==> config.mk <==
export PLATFORM = asap7
export DESIGN_NAME = apb_master_flat
export DESIGN_NICKNAME = d
export VERILOG_FILES = /design/src/rtl/apb_pkg.sv /design/src/rtl/apb_if.sv /design/src/rtl/apb_mst_timeout.sv /design/src/rtl/apb_master.sv /design/src/flat_wrapper.sv
export SDC_FILE = /design/constraint.sdc
export NUM_CORES = 1
export LEC_CHECK = 0
export BUFFER_PORTS_ARGS = -buffer_cell BUFx4_ASAP7_75t_R
export CORE_ASPECT_RATIO = 1.5
export CORE_MARGIN = 2
export CORE_UTILIZATION = 50
export CORNER = WC
export DETAILED_ROUTE_END_ITERATION = 12
export PLACE_DENSITY_LB_ADDON = 0.05
export SYNTH_ARGS = -nofsm -noshare
export SYNTH_HDL_FRONTEND = slang
export SYNTH_HIERARCHICAL = 1
export SYNTH_MINIMUM_KEEP_SIZE = 0
export SYNTH_SLANG_ARGS = --single-unit
==> constraint.sdc <==
# times in ps, capacitances in fF
create_clock -name PCLK -period 390 [get_ports PCLK]
set_clock_uncertainty 20 [all_clocks]
set_input_delay 117 -clock PCLK [delete_from_list [all_inputs] [get_ports PCLK]]
set_output_delay 117 -clock PCLK [all_outputs]
set_load 1 [all_outputs]
==> src/rtl/apb_pkg.sv <==
// apb_pkg: shared types for the APB master slice.
//   data_t / addr_t / strb_t  - bus field types
//   apb_fsm_enum              - transfer state machine encoding
//   apb_mst_cmd_t             - command captured on acceptance
//   apb_mst_rsp_t             - registered completion response
// Widths come from the `APB_ADDR_WIDTH / `APB_STRB_WIDTH macros (default 32 / 4).
`ifndef APB_ADDR_WIDTH
`define APB_ADDR_WIDTH 32
`endif
`ifndef APB_STRB_WIDTH
`define APB_STRB_WIDTH 4
`endif

package apb_pkg;

    localparam int unsigned APB_DATA_WIDTH = 8 * `APB_STRB_WIDTH;

    typedef logic [APB_DATA_WIDTH-1:0]  data_t;
    typedef logic [`APB_ADDR_WIDTH-1:0] addr_t;
    typedef logic [`APB_STRB_WIDTH-1:0] strb_t;

    typedef enum logic [1:0] {
        IDLE   = 2'd0,
        SETUP  = 2'd1,
        ACCESS = 2'd2
    } apb_fsm_enum;

    typedef struct packed {
        logic  write;
        addr_t addr;
        data_t wdata;
        strb_t strb;
    } apb_mst_cmd_t;

    typedef struct packed {
        data_t rdata;
        logic  err;
        logic  timeout;
    } apb_mst_rsp_t;

endpackage

==> src/rtl/apb_if.sv <==
// apb_if: APB bus signal bundle.
//   mst_mp - master view: drives PSEL, PENABLE, PWRITE, PADDR, PWDATA, PSTRB;
//            samples PREADY, PRDATA, PSLVERR.
`ifndef APB_ADDR_WIDTH
`define APB_ADDR_WIDTH 32
`endif
`ifndef APB_STRB_WIDTH
`define APB_STRB_WIDTH 4
`endif

interface apb_if;
    import apb_pkg::*;

    logic  PSEL;
    logic  PENABLE;
    logic  PWRITE;
    addr_t PADDR;
    data_t PWDATA;
    strb_t PSTRB;
    logic  PREADY;
    data_t PRDATA;
    logic  PSLVERR;

    modport mst_mp (
        output PSEL, PENABLE, PWRITE, PADDR, PWDATA, PSTRB,
        input  PREADY, PRDATA, PSLVERR
    );
endinterface

==> src/rtl/apb_mst_timeout.sv <==
// apb_mst_timeout: ACCESS-phase watchdog for apb_master.
//   PCLK, PRESETn - clock, asynchronous active-low reset
//   clear         - restart the count (held while not waiting in ACCESS)
//   count_en      - one more ACCESS cycle with PREADY low
//   expired       - this waiting cycle is number TIMEOUT_CYCLES
module apb_mst_timeout #(
    parameter int unsigned TIMEOUT_CYCLES = 16
) (
    input  logic PCLK,
    input  logic PRESETn,
    input  logic clear,
    input  logic count_en,
    output logic expired
);
    logic [7:0] count;

    always_ff @(posedge PCLK or negedge PRESETn) begin
        if (!PRESETn) begin
            count <= '0;
        end else if (clear) begin
            count <= '0;
        end else if (count_en) begin
            count <= count + 8'd1;
        end
    end

    // count holds the waits already seen, so the current cycle is count+1.
    assign expired = count_en && (count == 8'(TIMEOUT_CYCLES - 1));
endmodule

==> src/rtl/apb_master.sv <==
// apb_master: command/response front end driving an APB bus as master.
//   PCLK, PRESETn       - clock (rising edge), asynchronous active-low reset
//   apb                 - apb_if.mst_mp bus port
//   cmd_valid/cmd_ready - command handshake; cmd_write, cmd_addr, cmd_wdata, cmd_strb
//   rsp_valid           - one-cycle completion pulse; rsp_rdata, rsp_err, rsp_timeout hold
// Optional: define APB_MST_TIMEOUT_EN to abort ACCESS after TIMEOUT_CYCLES waits.
`ifndef APB_ADDR_WIDTH
`define APB_ADDR_WIDTH 32
`endif
`ifndef APB_STRB_WIDTH
`define APB_STRB_WIDTH 4
`endif

module apb_master
    import apb_pkg::*;
#(
    parameter int unsigned TIMEOUT_CYCLES = 16
) (
    input  logic                       PCLK,
    input  logic                       PRESETn,
    apb_if.mst_mp                      apb,
    input  logic                       cmd_valid,
    output logic                       cmd_ready,
    input  logic                       cmd_write,
    input  logic [`APB_ADDR_WIDTH-1:0] cmd_addr,
    input  data_t                      cmd_wdata,
    input  logic [`APB_STRB_WIDTH-1:0] cmd_strb,
    output logic                       rsp_valid,
    output data_t                      rsp_rdata,
    output logic                       rsp_err,
    output logic                       rsp_timeout
);
    if (TIMEOUT_CYCLES < 1 || TIMEOUT_CYCLES > 255) begin : g_bad_timeout
        $error("apb_master: TIMEOUT_CYCLES must be 1..255");
    end

    apb_fsm_enum  state, state_d;
    apb_mst_cmd_t cmd_q;
    apb_mst_rsp_t rsp_q;
    logic         rsp_valid_q;
    logic         accept;
    logic         done;
    logic         timed_out;
    logic         expired;

`ifdef APB_MST_TIMEOUT_EN
    apb_mst_timeout #(
        .TIMEOUT_CYCLES(TIMEOUT_CYCLES)
    ) u_timeout (
        .PCLK    (PCLK),
        .PRESETn (PRESETn),
        .clear   (state != ACCESS),
        .count_en((state == ACCESS) && !apb.PREADY),
        .expired (expired)
    );
`else
    assign expired = 1'b0;
`endif

    // PREADY/PRDATA/PSLVERR are only looked at inside the ACCESS branch.
    always_comb begin
        state_d   = state;
        cmd_ready = 1'b0;
        done      = 1'b0;
        timed_out = 1'b0;
        case (state)
            IDLE: begin
                cmd_ready = 1'b1;
                if (cmd_valid) state_d = SETUP;
            end
            SETUP: begin
                state_d = ACCESS;
            end
            ACCESS: begin
                if (apb.PREADY) begin
                    cmd_ready = 1'b1;
                    done      = 1'b1;
                    state_d   = cmd_valid ? SETUP : IDLE;
                end else if (expired) begin
                    timed_out = 1'b1;
                    state_d   = IDLE;
                end
            end
            default: state_d = IDLE;
        endcase
    end

    assign accept = cmd_valid && cmd_ready;

    always_ff @(posedge PCLK or negedge PRESETn) begin
        if (!PRESETn) begin
            state <= IDLE;
        end else begin
            state <= state_d;
        end
    end

    // Read commands are captured with zero data/strobes so the bus never shows them.
    always_ff @(posedge PCLK or negedge PRESETn) begin
        if (!PRESETn) begin
            cmd_q <= '0;
        end else if (accept) begin
            cmd_q.write <= cmd_write;
            cmd_q.addr  <= cmd_addr;
            cmd_q.wdata <= cmd_write ? cmd_wdata : '0;
            cmd_q.strb  <= cmd_write ? cmd_strb : '0;
        end
    end

    always_ff @(posedge PCLK or negedge PRESETn) begin
        if (!PRESETn) begin
            rsp_valid_q <= 1'b0;
            rsp_q       <= '0;
        end else begin
            rsp_valid_q <= done || timed_out;
            if (done) begin
                rsp_q.rdata   <= cmd_q.write ? '0 : apb.PRDATA;
                rsp_q.err     <= apb.PSLVERR;
                rsp_q.timeout <= 1'b0;
            end else if (timed_out) begin
                rsp_q.rdata   <= '0;
                rsp_q.err     <= 1'b1;
                rsp_q.timeout <= 1'b1;
            end
        end
    end

    assign apb.PSEL    = (state != IDLE);
    assign apb.PENABLE = (state == ACCESS);
    assign apb.PWRITE  = cmd_q.write;
    assign apb.PADDR   = cmd_q.addr;
    assign apb.PWDATA  = cmd_q.wdata;
    assign apb.PSTRB   = cmd_q.strb;

    assign rsp_valid = rsp_valid_q;
    assign rsp_rdata = rsp_q.rdata;
    assign rsp_err   = rsp_q.err;
`ifdef APB_MST_TIMEOUT_EN
    assign rsp_timeout = rsp_q.timeout;
`else
    assign rsp_timeout = 1'b0;
`endif
endmodule

==> src/flat_wrapper.sv <==
// flat-port wrapper written by rule: the top's interface ports become plain ports
module apb_master_flat import apb_pkg::*;
#(
    parameter int unsigned TIMEOUT_CYCLES = 16
)
  (PCLK, PRESETn, cmd_valid, cmd_ready, cmd_write, cmd_addr, cmd_wdata, cmd_strb, rsp_valid, rsp_rdata, rsp_err, rsp_timeout, apb_PSEL, apb_PENABLE, apb_PWRITE, apb_PADDR, apb_PWDATA, apb_PSTRB, apb_PREADY, apb_PRDATA, apb_PSLVERR);
  apb_if apb_i ();
  input  logic PCLK;
  input  logic PRESETn;
  input  logic cmd_valid;
  output logic cmd_ready;
  input  logic cmd_write;
  input  logic [`APB_ADDR_WIDTH-1:0] cmd_addr;
  input  data_t cmd_wdata;
  input  logic [`APB_STRB_WIDTH-1:0] cmd_strb;
  output logic rsp_valid;
  output data_t rsp_rdata;
  output logic rsp_err;
  output logic rsp_timeout;
  output wire logic [$bits(apb_i.PSEL)-1:0] apb_PSEL;
  output wire logic [$bits(apb_i.PENABLE)-1:0] apb_PENABLE;
  output wire logic [$bits(apb_i.PWRITE)-1:0] apb_PWRITE;
  output wire logic [$bits(apb_i.PADDR)-1:0] apb_PADDR;
  output wire logic [$bits(apb_i.PWDATA)-1:0] apb_PWDATA;
  output wire logic [$bits(apb_i.PSTRB)-1:0] apb_PSTRB;
  input wire logic [$bits(apb_i.PREADY)-1:0] apb_PREADY;
  input wire logic [$bits(apb_i.PRDATA)-1:0] apb_PRDATA;
  input wire logic [$bits(apb_i.PSLVERR)-1:0] apb_PSLVERR;
  assign apb_PSEL = apb_i.PSEL;
  assign apb_PENABLE = apb_i.PENABLE;
  assign apb_PWRITE = apb_i.PWRITE;
  assign apb_PADDR = apb_i.PADDR;
  assign apb_PWDATA = apb_i.PWDATA;
  assign apb_PSTRB = apb_i.PSTRB;
  assign apb_i.PREADY = apb_PREADY;
  assign apb_i.PRDATA = apb_PRDATA;
  assign apb_i.PSLVERR = apb_PSLVERR;
  apb_master #(.TIMEOUT_CYCLES(TIMEOUT_CYCLES)) u_core (.PCLK(PCLK), .PRESETn(PRESETn), .apb(apb_i), .cmd_valid(cmd_valid), .cmd_ready(cmd_ready), .cmd_write(cmd_write), .cmd_addr(cmd_addr), .cmd_wdata(cmd_wdata), .cmd_strb(cmd_strb), .rsp_valid(rsp_valid), .rsp_rdata(rsp_rdata), .rsp_err(rsp_err), .rsp_timeout(rsp_timeout));
endmodule
==> results of run 1 <==
how the worst min path moves through the flow:
| stage | start | end |
|---|---|---|
| after global routing | PRESETn | u_core/rsp_rdata[10] |
| after CTS | PRESETn | u_core/rsp_rdata[10] |
| after floorplan | PRESETn | u_core/apb.PADDR[0] |
| final | PRESETn | u_core/rsp_rdata[10] |
| after global placement | u_core/apb.PWDATA[8] | u_core/apb.PWDATA[8] |
| after detailed placement | u_core/apb.PADDR[18] | u_core/apb.PADDR[18] |
metrics by stage:
step / area (µm²) / setup slack (ps) / util
6_report: 114 / -52.8 / 0.881
5_1_grt: 114 / -64.8 / 0.881
4_1_cts: 102 / -53.3 / 0.789
3_5_place_dp: 95.3 / -1.83 / 0.737
3_3_place_gp: 95.3 / -0.111 / 0.737
2_1_floorplan: 71.5 / 10.8 / -
cells in the mapped netlist, drive strengths merged:
library cell / instances
INV: 108
DFFASRHQN: 105
AO21: 102
AND3: 37
BUF: 36
AND2: 33
AND5: 32
NAND2: 2
OA21: 2
AND4: 1
OR2: 1
OR3: 1
TIEHI: 1
TIELO: 1
area by class of cell:
| type | count | area [µm²] | share of cell area |
|---|---|---|---|
| Inverter | 108 | 5.18 | 0.0454 |
| Sequential cell | 105 | 39.8 | 0.349 |
| Clock inverter | 3 | 0.277 | 0.00243 |
| Tap cell | 102 | 2.97 | 0.0261 |
| Timing Repair Buffer | 362 | 39.1 | 0.344 |
| Multi-Input combinational cell | 211 | 20.4 | 0.179 |
| Tie cell | 106 | 4.64 | 0.0407 |
| Timing Repair inverter | 1 | 0.102 | 0.000896 |
| Clock buffer | 13 | 1.44 | 0.0127 |
worst max-delay path, cell delays in order, from the launching register on:
cell	delay, ps
DFFASRHQNx1_ASAP7_75t_R	120
BUFx3_ASAP7_75t_R	45
NAND2x1_ASAP7_75t_R	18
BUFx4f_ASAP7_75t_R	28
state kept, by name, indices dropped and copies added, names as in the netlist:
name	flops
u_core/rsp_rdata	32
u_core/rsp_valid	1
u_core/apb.PSTRB	4
u_core/apb.PWDATA	32
u_core/state	2
u_core/apb.PWRITE	1
u_core/apb.PADDR	32
u_core/rsp_err	1
power by group through the flow:
stage,sequential [W],combinational [W],clock (W)
after floorplan,0.000338,0.000176,0
after global placement,0.000339,0.000353,0
after detailed placement,0.000341,0.000357,0
after CTS,0.000334,0.000405,0.000134
after global routing,0.000342,0.000530,0.000142
final,0.000339,0.000508,0.000136
what timing repair did:
action	CTS	global route
pin swaps	1	28
gates resized for setup	59	186
setup endpoints to repair	67	199
setup buffers	57	61
gates cloned	0	16
cells in the final DEF, fill, tap and decap left out, drive strengths merged:
| master | Yosys | routed |
|---|---|---|
| BUF | 36 | 375 |
| INV | 108 | 112 |
| DFFASRHQN | 105 | 105 |
| TIEHI | 1 | 105 |
| AO21 | 102 | 102 |
| AND3 | 37 | 37 |
| AND2 | 33 | 33 |
| AND5 | 32 | 32 |
| OA21 | 2 | 2 |
| NAND2 | 2 | 2 |
| OR3 | 1 | 1 |
| OR2 | 1 | 1 |
| AND4 | 1 | 1 |
| TIELO | 1 | 1 |
cell families (layout without fill, tap and decap cells):
logic type,Yosys count,in the layout,synth area share
other,2,106,0.00131
AND/OR/NAND/NOR,107,107,0.155
buffers and inverters,144,487,0.114
flip-flops,105,105,0.594
AO/OA/AOI/OAI,104,104,0.136
layer usage:
metal | up-vias | share of wire
M4 | 146 | 0.13
M3 | 553 | 0.51
M5 | 4 | 0.085
M6 | 0 | 0
M7 | - | 0
M1 | 2261 | -
M2 | 3244 | 0.27
==> summary.md, run 1 <==
| Metric | Value |
|---|---|
| Min Tclk post-route | roughly 440 ps |
| Fraction of final layout cells with drive strength greater than 1 | 0.488 |
| Number of cell instances on the worst register-to-register path | 9 |
| Port bufs | 211 |
| Overflow after GRT | 0 |
| Effective utilization at floorplan | 0.518 |
| Cell internal power dissipation | between 0.0006 and 0.0007 W |
| Via count of the first global-routing pass | between 5000 and 6000 |
| Total of max-cap violations | 0 |
| Grt M3 use | 0.190 |
| Area inside the core boundary | ~130 µm² |
| Switching share of power | 0.316 |
| First-pass GRT wire length | 2.94 mm |
| Final wirelength | 2.30 mm |
| Post-synthesis sequential area ratio | 0.594 |
| Setup repair after global routing missed its margin | true |
| Count of fill cells added during filler insertion | 488 |
| YS warnings | 33 |
| Final Worst Setup Slack | -52.8 ps |
| Gate power share | 0.517 |
| Detailed-routing iteration count for the pre-antenna-repair pass | 4 |
| Remaining antenna violation count | 0 |
| Ports placed on the boundary | 213 |
| Arrival @ worst endpoint | 306 ps |
| Max-slew violation count | 0 |
| Transition at the pin with the smallest max-transition slack | 146 ps |
| Switching pwr | 0.000310 W |
| Cell area after synthesis | 67.0 µm² |
| Total number of nets in the final design | 1010 |
| Number of buffers on the longest clock path | 2 |
| M4 Routed Length | 306 µm |
| Final instance count without filler cells | ~1000 |
| Result of the run | finished with violations |
| H-tree level count | 3 |
| Power share of the sequential group | 0.345 |
| Crit path launch | u_core/state[1] |
| Floorplan die area | 244 µm² |
| Cell Count Post-Placement | 862 |
| Cell type with the highest aggregate area in the netlist | DFFASRHQNx1_ASAP7_75t_R |
| Routed length on M3 | 1.17 mm |
| Synth unique cells | 19 |
| Violations in the final reports | setup timing |
| Post-route total power | between 0.0009 and 0.001 W |
| Width of the chip | 13.5 µm |
| Largest cells by area after synthesis | DFFASRHQNx1_ASAP7_75t_R (59%), AO21x1_ASAP7_75t_R (13%), INVx1_ASAP7_75t_R (7.0%), AND5x1_ASAP7_75t_R (5.6%), AND3x1_ASAP7_75t_R (4.8%) |
| Sum Neg Setup Slack | -2218 ps |
| Internal reg-to-reg setup slack | -44 ps |
| Final critical-path share of the clock period | 1.14 |
| Worst reg2reg path startpoint | u_core/state[0] |
| Via count normalized by instance count | just over 6 |
| Fraction of M2 tracks used by global routing | 0.168 |
| Avg Inst Size Synth | 0.145 µm² |
| Category of the worst setup path launch point | flop |
| WP data required | 253 ps |
| Worst hold margin | approximately 13 ps |
| Initial DRC count | approximately 160 |
| Number of cells produced by synthesis | 462 |
| Total power per unit cell area | 8620 nW/µm² |
| Final setup fails | 82 |
| Number of vias after detailed routing | 6208 |
| Maximum number of pins on one net before global-route repair | 47 |
| Slew HR | 0.543 |
| Leakage dissipation | 1410 nW |
| Worst Setup End Kind | primary output |
| Last weighted congestion value of the routability-driven placer | 0.561 |
| CTS tree | done |
| Share of the synthesized area in the top cell type | 0.594 |
| Worst hold path type | in -> async |
| GR Util All Layers | 0.0950 |
| CTS clk-pin slew, worst paths | 45 ps |
| M2 wire length | between 600 and 700 µm |
| Clock Sink Count | 105 |
| Busiest metal layer after global routing | M3 |
| Peak VDD IR | roughly 3.4 mV |
| Routed length per placed instance | 2.27 µm |
| Peak Freq | 2260 MHz |
| Post-CTS Hold Buffers | 0 |
| End of the critical path | apb_PSEL |
| M4 GRT Util | 0.0519 |
| Cell Rows | 51 |
| Hold violation count in the final report | 0 |
| Remaining DRCs | 0 |
| Reg2Reg Capture Point | u_core/apb.PWDATA[3] |
| Clock latency of the later-clocked register in the worst-skew pair | 95 ps |
| TritonCTS Buffers | 9 |
| Cell chosen for the clock root | BUFx4_ASAP7_75t_R |
| Worst-path maximum fanout | 4 |
| Post-DP HPWL | approximately 1.5 mm |
| Ant. Diodes | 0 |
| Post-synthesis register bit count | 105 |
| Critical setup path kind | reg -> out |
| Area added between synthesis and finish | 70.1% |
| Clock share of power | 0.138 |
| Die Y | roughly 18 µm |
Power figures use the tool's default switching activity.
==> run 2, diff against run 1 <==
--- a/config.mk
+++ b/config.mk
@@ -6,10 +6,11 @@
 export NUM_CORES = 1
 export LEC_CHECK = 0
 export BUFFER_PORTS_ARGS = -buffer_cell BUFx4_ASAP7_75t_R
-export CORE_ASPECT_RATIO = 1.5
+export CORE_ASPECT_RATIO = 1.2
 export CORE_MARGIN = 2
-export CORE_UTILIZATION = 50
+export CORE_UTILIZATION = 34
 export CORNER = WC
+export CTS_BUF_LIST = BUFx16f_ASAP7_75t_R
 export DETAILED_ROUTE_END_ITERATION = 12
 export PLACE_DENSITY_LB_ADDON = 0.05
 export SYNTH_ARGS = -nofsm -noshare
==> summary.md, run 2 (synthesis gave the netlist of run 1 again) <==
| Metric | Value |
|---|---|
| Result of the run | finished with violations (unchanged) |
| Violations in the final reports | setup timing (unchanged) |
| Worst hold margin | 46.6 ps (was 13.1 ps) |
| Most used cell along the critical path | BUFx6f_ASAP7_75t_R |
| Cell chosen for the clock root | BUFx16f_ASAP7_75t_R (was BUFx4_ASAP7_75t_R) |
| Number of vias after detailed routing | 5346 (was 6208) |
| Max-slew violation count | 0 (unchanged) |
| Most frequent standard cell in the layout excluding fill and tap cells | BUFx4_ASAP7_75t_R (unchanged) |
| Final wirelength | 1.96 mm (was 2.30 mm) |
| Worst-path maximum fanout | 2 (was 4) |
| Maximum number of pins on one net before global-route repair | 43 (was 47) |
| Total number of nets in the final design | 888 (was 1010) |
| Remaining antenna violation count | 0 (unchanged) |
| Routed length on M3 | 825 µm (was 1.17 mm) |
| Post-route total power | 0.000926 W (was 0.000982 W) |
| Category of the worst setup path launch point | flop (unchanged) |
| Cell Rows | 56 (was 51) |
| Count of fill cells added during filler insertion | 1079 (was 488) |
| Detailed-routing iteration count for the pre-antenna-repair pass | 4 (unchanged) |
| Via count of the first global-routing pass | 5194 (was 5615) |
| Fraction of final layout cells with drive strength greater than 1 | 0.375 (was 0.488) |
| Slew HR | 0.539 (was 0.543) |
| Ant. Diodes | 0 (unchanged) |
| Last weighted congestion value of the routability-driven placer | 0.570 (was 0.561) |
| Critical setup path kind | reg -> out (unchanged) |
| First-pass GRT wire length | 2.91 mm (was 2.94 mm) |
| Routed length per placed instance | 2.17 µm (was 2.27 µm) |
| Width of the chip | 16.8 µm (was 13.5 µm) |
| Final critical-path share of the clock period | 1.03 (was 1.14) |
| Floorplan die area | 326 µm² (was 244 µm²) |
| Cell Count Post-Placement | 876 (was 862) |
| Clock latency of the later-clocked register in the worst-skew pair | 67 ps (was 95 ps) |
| Remaining DRCs | 0 (unchanged) |
| WP data required | 253 ps (about the same) |
| Total of max-cap violations | 0 (unchanged) |
| CTS tree | done (unchanged) |
| CP peak stage delay | 94 ps (was 120 ps) |
| Area occupied by registers | 39.8 µm² (unchanged) |
| Port bufs | 211 (unchanged) |
| Peak Freq | 2480 MHz (was 2260 MHz) |
| TritonCTS Buffers | 9 (unchanged) |
| Via count normalized by instance count | 5.95 (was 6.14) |
| CTS clk-pin slew, worst paths | 19 ps (was 45 ps) |
| Post-CTS Hold Buffers | 0 (unchanged) |
| Sum Neg Setup Slack | -493 ps (was -2218 ps) |
| Effective utilization at floorplan | 0.348 (was 0.518) |
| Cells along the critical path | BUFx3 > BUFx6f > NAND2x2 > BUFx6f (was BUFx3 > NAND2x1 > BUFx4f) |
| Final instance count without filler cells | 899 (was 1011) |
| Peak VDD IR | 2.74 mV (was 3.42 mV) |
| Die Y | 19.4 µm (was 18.2 µm) |
| Final Worst Setup Slack | -13.4 ps (was -52.8 ps) |
| Total power per unit cell area | 9200 nW/µm² (was 8620 nW/µm²) |
| Post-DP HPWL | 1.51 mm (about the same) |
| Initial DRC count | 172 (was 158) |
| Final setup fails | 65 (was 82) |
| Hold violation count in the final report | 0 (unchanged) |
| Overflow after GRT | 0 (unchanged) |
| H-tree level count | 3 (unchanged) |
| Ports placed on the boundary | 213 (unchanged) |
| Arrival @ worst endpoint | 266 ps (was 306 ps) |
| Clock Sink Count | 105 (unchanged) |
| Area inside the core boundary | 193 µm² (was 129 µm²) |
| GR Util All Layers | 0.0718 (was 0.0950) |
| Number of buffers on the longest clock path | 2 (unchanged) |
| Setup repair after global routing missed its margin | true (unchanged) |
| Worst Setup End Kind | primary output (unchanged) |
| Internal reg-to-reg setup slack | -13 ps (was -44 ps) |
| M2 wire length | 672 µm (was 625 µm) |
| Area added between synthesis and finish | 50.2% (was 70.1%) |
| Multi-input gate area in the final layout | 19.7 µm² (was 20.4 µm²) |
| Leakage dissipation | 1120 nW (was 1410 nW) |
| Worst hold path type | in -> async (unchanged) |
| Commonest cells after routing, fill and taps aside | BUFx4_ASAP7_75t_R (208), INVx1_ASAP7_75t_R (108), DFFASRHQNx1_ASAP7_75t_R (105), TIEHIx1_ASAP7_75t_R (105), AO21x1_ASAP7_75t_R (102) (was BUFx4_ASAP7_75t_R (114), BUFx2_ASAP7_75t_R (112), DFFASRHQNx1_ASAP7_75t_R (105), TIEHIx1_ASAP7_75t_R (105), AO21x1_ASAP7_75t_R (102)) |
| Crit-path slowest cell | DFFASRHQNx1_ASAP7_75t_R (unchanged) |
| Transition at the pin with the smallest max-transition slack | 147 ps (was 146 ps) |
| M4 Routed Length | 258 µm (was 306 µm) |
| Min Tclk post-route | 403 ps (was 443 ps) |
[run 2: cell count changes in the layout (fill, tap and decap cells not counted), sizes merged]
cell	previous run	this run
BUF	375	250
INV	112	115
[run 2: timing repair]
item	in CTS	in global routing
gates resized for setup	13	10
endpoints found under the setup margin	3	72
setup buffers	5	2
pin swaps	2	1
[run 2: worst paths after layout]
check                                          start                    to  cells after the start
worst max-delay path                 u_core/state[1]              apb_PSEL                      4
worst min-delay path                         PRESETn   u_core/rsp_rdata[7]                      1
worst max register to register       u_core/state[1]  u_core/apb.PADDR[22]                      6
worst min register to register  u_core/apb.PADDR[15]  u_core/apb.PADDR[15]                      2
max in group asynchronous                    PRESETn  u_core/rsp_rdata[17]                      2
min in group PCLK                       cmd_addr[17]  u_core/apb.PADDR[17]                      2
[run 2: worst max-delay path: cells and delay by family, from the launching register on]
family / cells / cell delay [ps]
buffers and inverters: 3 / 92
flip-flops: 1 / 94
AND/OR/NAND/NOR: 1 / 14
[run 2: metrics by stage]
step	area, µm²	util	setup WS [ps]
6_report	101	0.522	-13.4
3_3_place_gp	95.8	0.497	-9.85
3_5_place_dp	95.8	0.497	-15.6
4_1_cts	100	0.519	-15.3
2_1_floorplan	71.5	-	10.8
5_1_grt	101	0.522	-24.7
[run 2: where the power goes]
| part | switching, W | total, W | internal, W |
|---|---|---|---|
| Combinational | 0.000156 | 0.000368 | 0.000211 |
| Clock | 0.0000939 | 0.000223 | 0.000129 |
| Sequential | 0.0000203 | 0.000335 | 0.000314 |
[run 2: cell type report]
class / count / area share
flip-flops and latches: 105 / 0.396
repair buffers: 241 / 0.249
multi-input cells: 211 / 0.196
inverters: 108 / 0.0475
tie cells: 106 / 0.0461
well taps: 112 / 0.0325
clock buffers: 9 / 0.0287
clock inverters: 7 / 0.00464
[run 2: routing by layer]
layer / track usage / up-vias
M1: - / 2017
M2: 0.137 / 2835
M3: 0.128 / 348
M4: 0.0476 / 142
M5: 0.0459 / 4
M6: 0 / 0
M7: 0 / -
==> run 3, diff against run 2 <==
--- a/config.mk
+++ b/config.mk
@@ -13,6 +13,7 @@
 export CTS_BUF_LIST = BUFx16f_ASAP7_75t_R
 export DETAILED_ROUTE_END_ITERATION = 12
 export PLACE_DENSITY_LB_ADDON = 0.05
+export REMOVE_ABC_BUFFERS = 1
 export SYNTH_ARGS = -nofsm -noshare
 export SYNTH_HDL_FRONTEND = slang
 export SYNTH_HIERARCHICAL = 1
==> summary.md, run 3 (synthesis gave the netlist of run 1 again) <==
| Metric | Value |
|---|---|
| Clock Sink Count | 105 (unchanged) |
| Post-DP HPWL | 1.52 mm (was 1.51 mm) |
| DP Area | 95.8 µm² (unchanged) |
| Cell chosen for the clock root | BUFx16f_ASAP7_75t_R (unchanged) |
| Setup repair after global routing missed its margin | true (unchanged) |
| CTS tree | done (unchanged) |
| Transition at the pin with the smallest max-transition slack | 136 ps (was 147 ps) |
| Max-slew violation count | 0 (unchanged) |
| Leakage dissipation | 1170 nW (was 1120 nW) |
| Arrival @ worst endpoint | 264 ps (was 266 ps) |
| Effective utilization at floorplan | 0.348 (unchanged) |
| Final wirelength | 2.01 mm (was 1.96 mm) |
| Violations in the final reports | setup timing (unchanged) |
| Final setup fails | 55 (was 65) |
| Last weighted congestion value of the routability-driven placer | 0.554 (was 0.570) |
| Ports placed on the boundary | 213 (unchanged) |
| First-pass GRT wire length | 2.93 mm (was 2.91 mm) |
| Most frequent standard cell in the layout excluding fill and tap cells | BUFx4_ASAP7_75t_R (unchanged) |
| Ant. Diodes | 0 (unchanged) |
| Worst setup slack before clock tree synthesis | -20.7 ps (was -15.6 ps) |
| Final instance count without filler cells | 905 (was 899) |
| Maximum number of pins on one net before global-route repair | 48 (was 43) |
| Commonest cells after routing, fill and taps aside | BUFx4_ASAP7_75t_R (208), INVx1_ASAP7_75t_R (106), DFFASRHQNx1_ASAP7_75t_R (105), TIEHIx1_ASAP7_75t_R (105), AO21x1_ASAP7_75t_R (102) (was BUFx4_ASAP7_75t_R (208), INVx1_ASAP7_75t_R (108), DFFASRHQNx1_ASAP7_75t_R (105), TIEHIx1_ASAP7_75t_R (105), AO21x1_ASAP7_75t_R (102)) |
| Area occupied by registers | 39.8 µm² (unchanged) |
| Initial DRC count | 152 (was 172) |
| Final critical-path share of the clock period | 1.03 (about the same) |
| Port bufs | 211 (unchanged) |
| Worst hold margin | 54.0 ps (was 46.6 ps) |
| Cell Count Post-Placement | 874 (was 876) |
| Post-route total power | 0.000936 W (was 0.000926 W) |
| Peak Freq | 2500 MHz (was 2480 MHz) |
| Total of max-cap violations | 0 (unchanged) |
| TritonCTS Buffers | 9 (unchanged) |
| Die Y | 19.4 µm (unchanged) |
| Clock latency of the later-clocked register in the worst-skew pair | 66 ps (was 67 ps) |
| Fraction of final layout cells with drive strength greater than 1 | 0.382 (was 0.375) |
| Floorplan die area | 326 µm² (unchanged) |
| Final Worst Setup Slack | -10.7 ps (was -13.4 ps) |
| Final Cell Area | 102 µm² (was 101 µm²) |
| Routed length per placed instance | 2.22 µm (was 2.17 µm) |
| Area added between synthesis and finish | 52.7% (was 50.2%) |
| Total number of nets in the final design | 895 (was 888) |
| Total power per unit cell area | 9150 nW/µm² (was 9200 nW/µm²) |
| Slew HR | 0.574 (was 0.539) |
| Critical setup path kind | reg -> out (unchanged) |
| Detailed-routing iteration count for the pre-antenna-repair pass | 4 (unchanged) |
| Area inside the core boundary | 193 µm² (unchanged) |
| CTS clk-pin slew, worst paths | 17 ps (was 19 ps) |
| Min Tclk post-route | 401 ps (was 403 ps) |
| H-tree level count | 3 (unchanged) |
| Number of vias after detailed routing | 5424 (was 5346) |
| Via count normalized by instance count | 5.99 (was 5.95) |
| Width of the chip | 16.8 µm (unchanged) |
| Peak VDD IR | 2.52 mV (was 2.74 mV) |
| Remaining antenna violation count | 0 (unchanged) |
| Category of the worst setup path launch point | flop (unchanged) |
| Hold violation count in the final report | 0 (unchanged) |
| Multi-input gate area in the final layout | 19.7 µm² (unchanged) |
| GR Util All Layers | 0.0715 (was 0.0718) |
| Result of the run | finished with violations (unchanged) |
| WP data required | 253 ps (about the same) |
| Worst Setup End Kind | primary output (unchanged) |
| Overflow after GRT | 0 (unchanged) |
| Count of fill cells added during filler insertion | 1081 (was 1079) |
| Number of buffers on the longest clock path | 2 (unchanged) |
| Worst hold path type | in -> async (unchanged) |
| Remaining DRCs | 0 (unchanged) |
| Cell Rows | 56 (unchanged) |
| Via count of the first global-routing pass | 5172 (was 5194) |
| Worst-path maximum fanout | 4 (was 2) |
run 3: final cells by class:
cell class	count	area share
clock buffers	9	0.0282
clock inverters	6	0.00427
inverters	108	0.0470
multi-input cells	211	0.193
flip-flops and latches	105	0.389
well taps	112	0.0319
tie cells	106	0.0453
repair buffers	248	0.261
run 3: what timing repair did:
item / 4_1_cts / 5_1_grt
cloned: 0 / 5
setup buffers: 5 / 6
resized for setup: 9 / 36
pin swaps: 2 / 21
hold buffers: 0 / 0
endpoints found under the setup margin: 3 / 82
endpoints found under the hold margin: 0 / 0
run 3: worst paths after layout:
path / startpoint / end / slack (ps) / cells past startpoint
worst max-delay path: u_core/state[1] / apb_PSEL / -11 / 3
worst min-delay path: PRESETn / u_core/rsp_err / 54 / 1
worst max register to register: u_core/state[1] / u_core/apb.PADDR[31] / -9 / 8
worst min register to register: u_core/rsp_rdata[6] / u_core/rsp_rdata[6] / 81 / 2
max in group asynchronous: PRESETn / u_core/apb.PWDATA[26] / 178 / 2
min in group PCLK: cmd_addr[17] / u_core/apb.PADDR[17] / 75 / 2
run 3: report_power, final:
part	switching, W	internal (W)	total, W
registers	0.0000214	0.000315	0.000336
logic	0.000158	0.000218	0.000377
clock network	0.0000939	0.000128	0.000222
run 3: layer usage:
metal	wire length, µm	vias up	track usage
M7	0	-	0
M6	0	0	0
M5	184	2	0.0429
M4	255	122	0.0463
M3	863	358	0.127
M2	703	2912	0.141
M1	-	2030	-
run 3: worst max-delay path: stages (launching register included):
cell and delay [ps]:
DFFASRHQNx1_ASAP7_75t_R 110, BUFx3_ASAP7_75t_R 44, NAND2x2_ASAP7_75t_R 18, BUFx6f_ASAP7_75t_R 24
run 3: metrics by stage:
step	utilization	TNS [ps]
after global placement	0.497	-846
final	0.531	-247
after floorplan	-	-22901
after CTS	0.518	-42.8
after global routing	0.531	-943
after detailed placement	0.497	-946
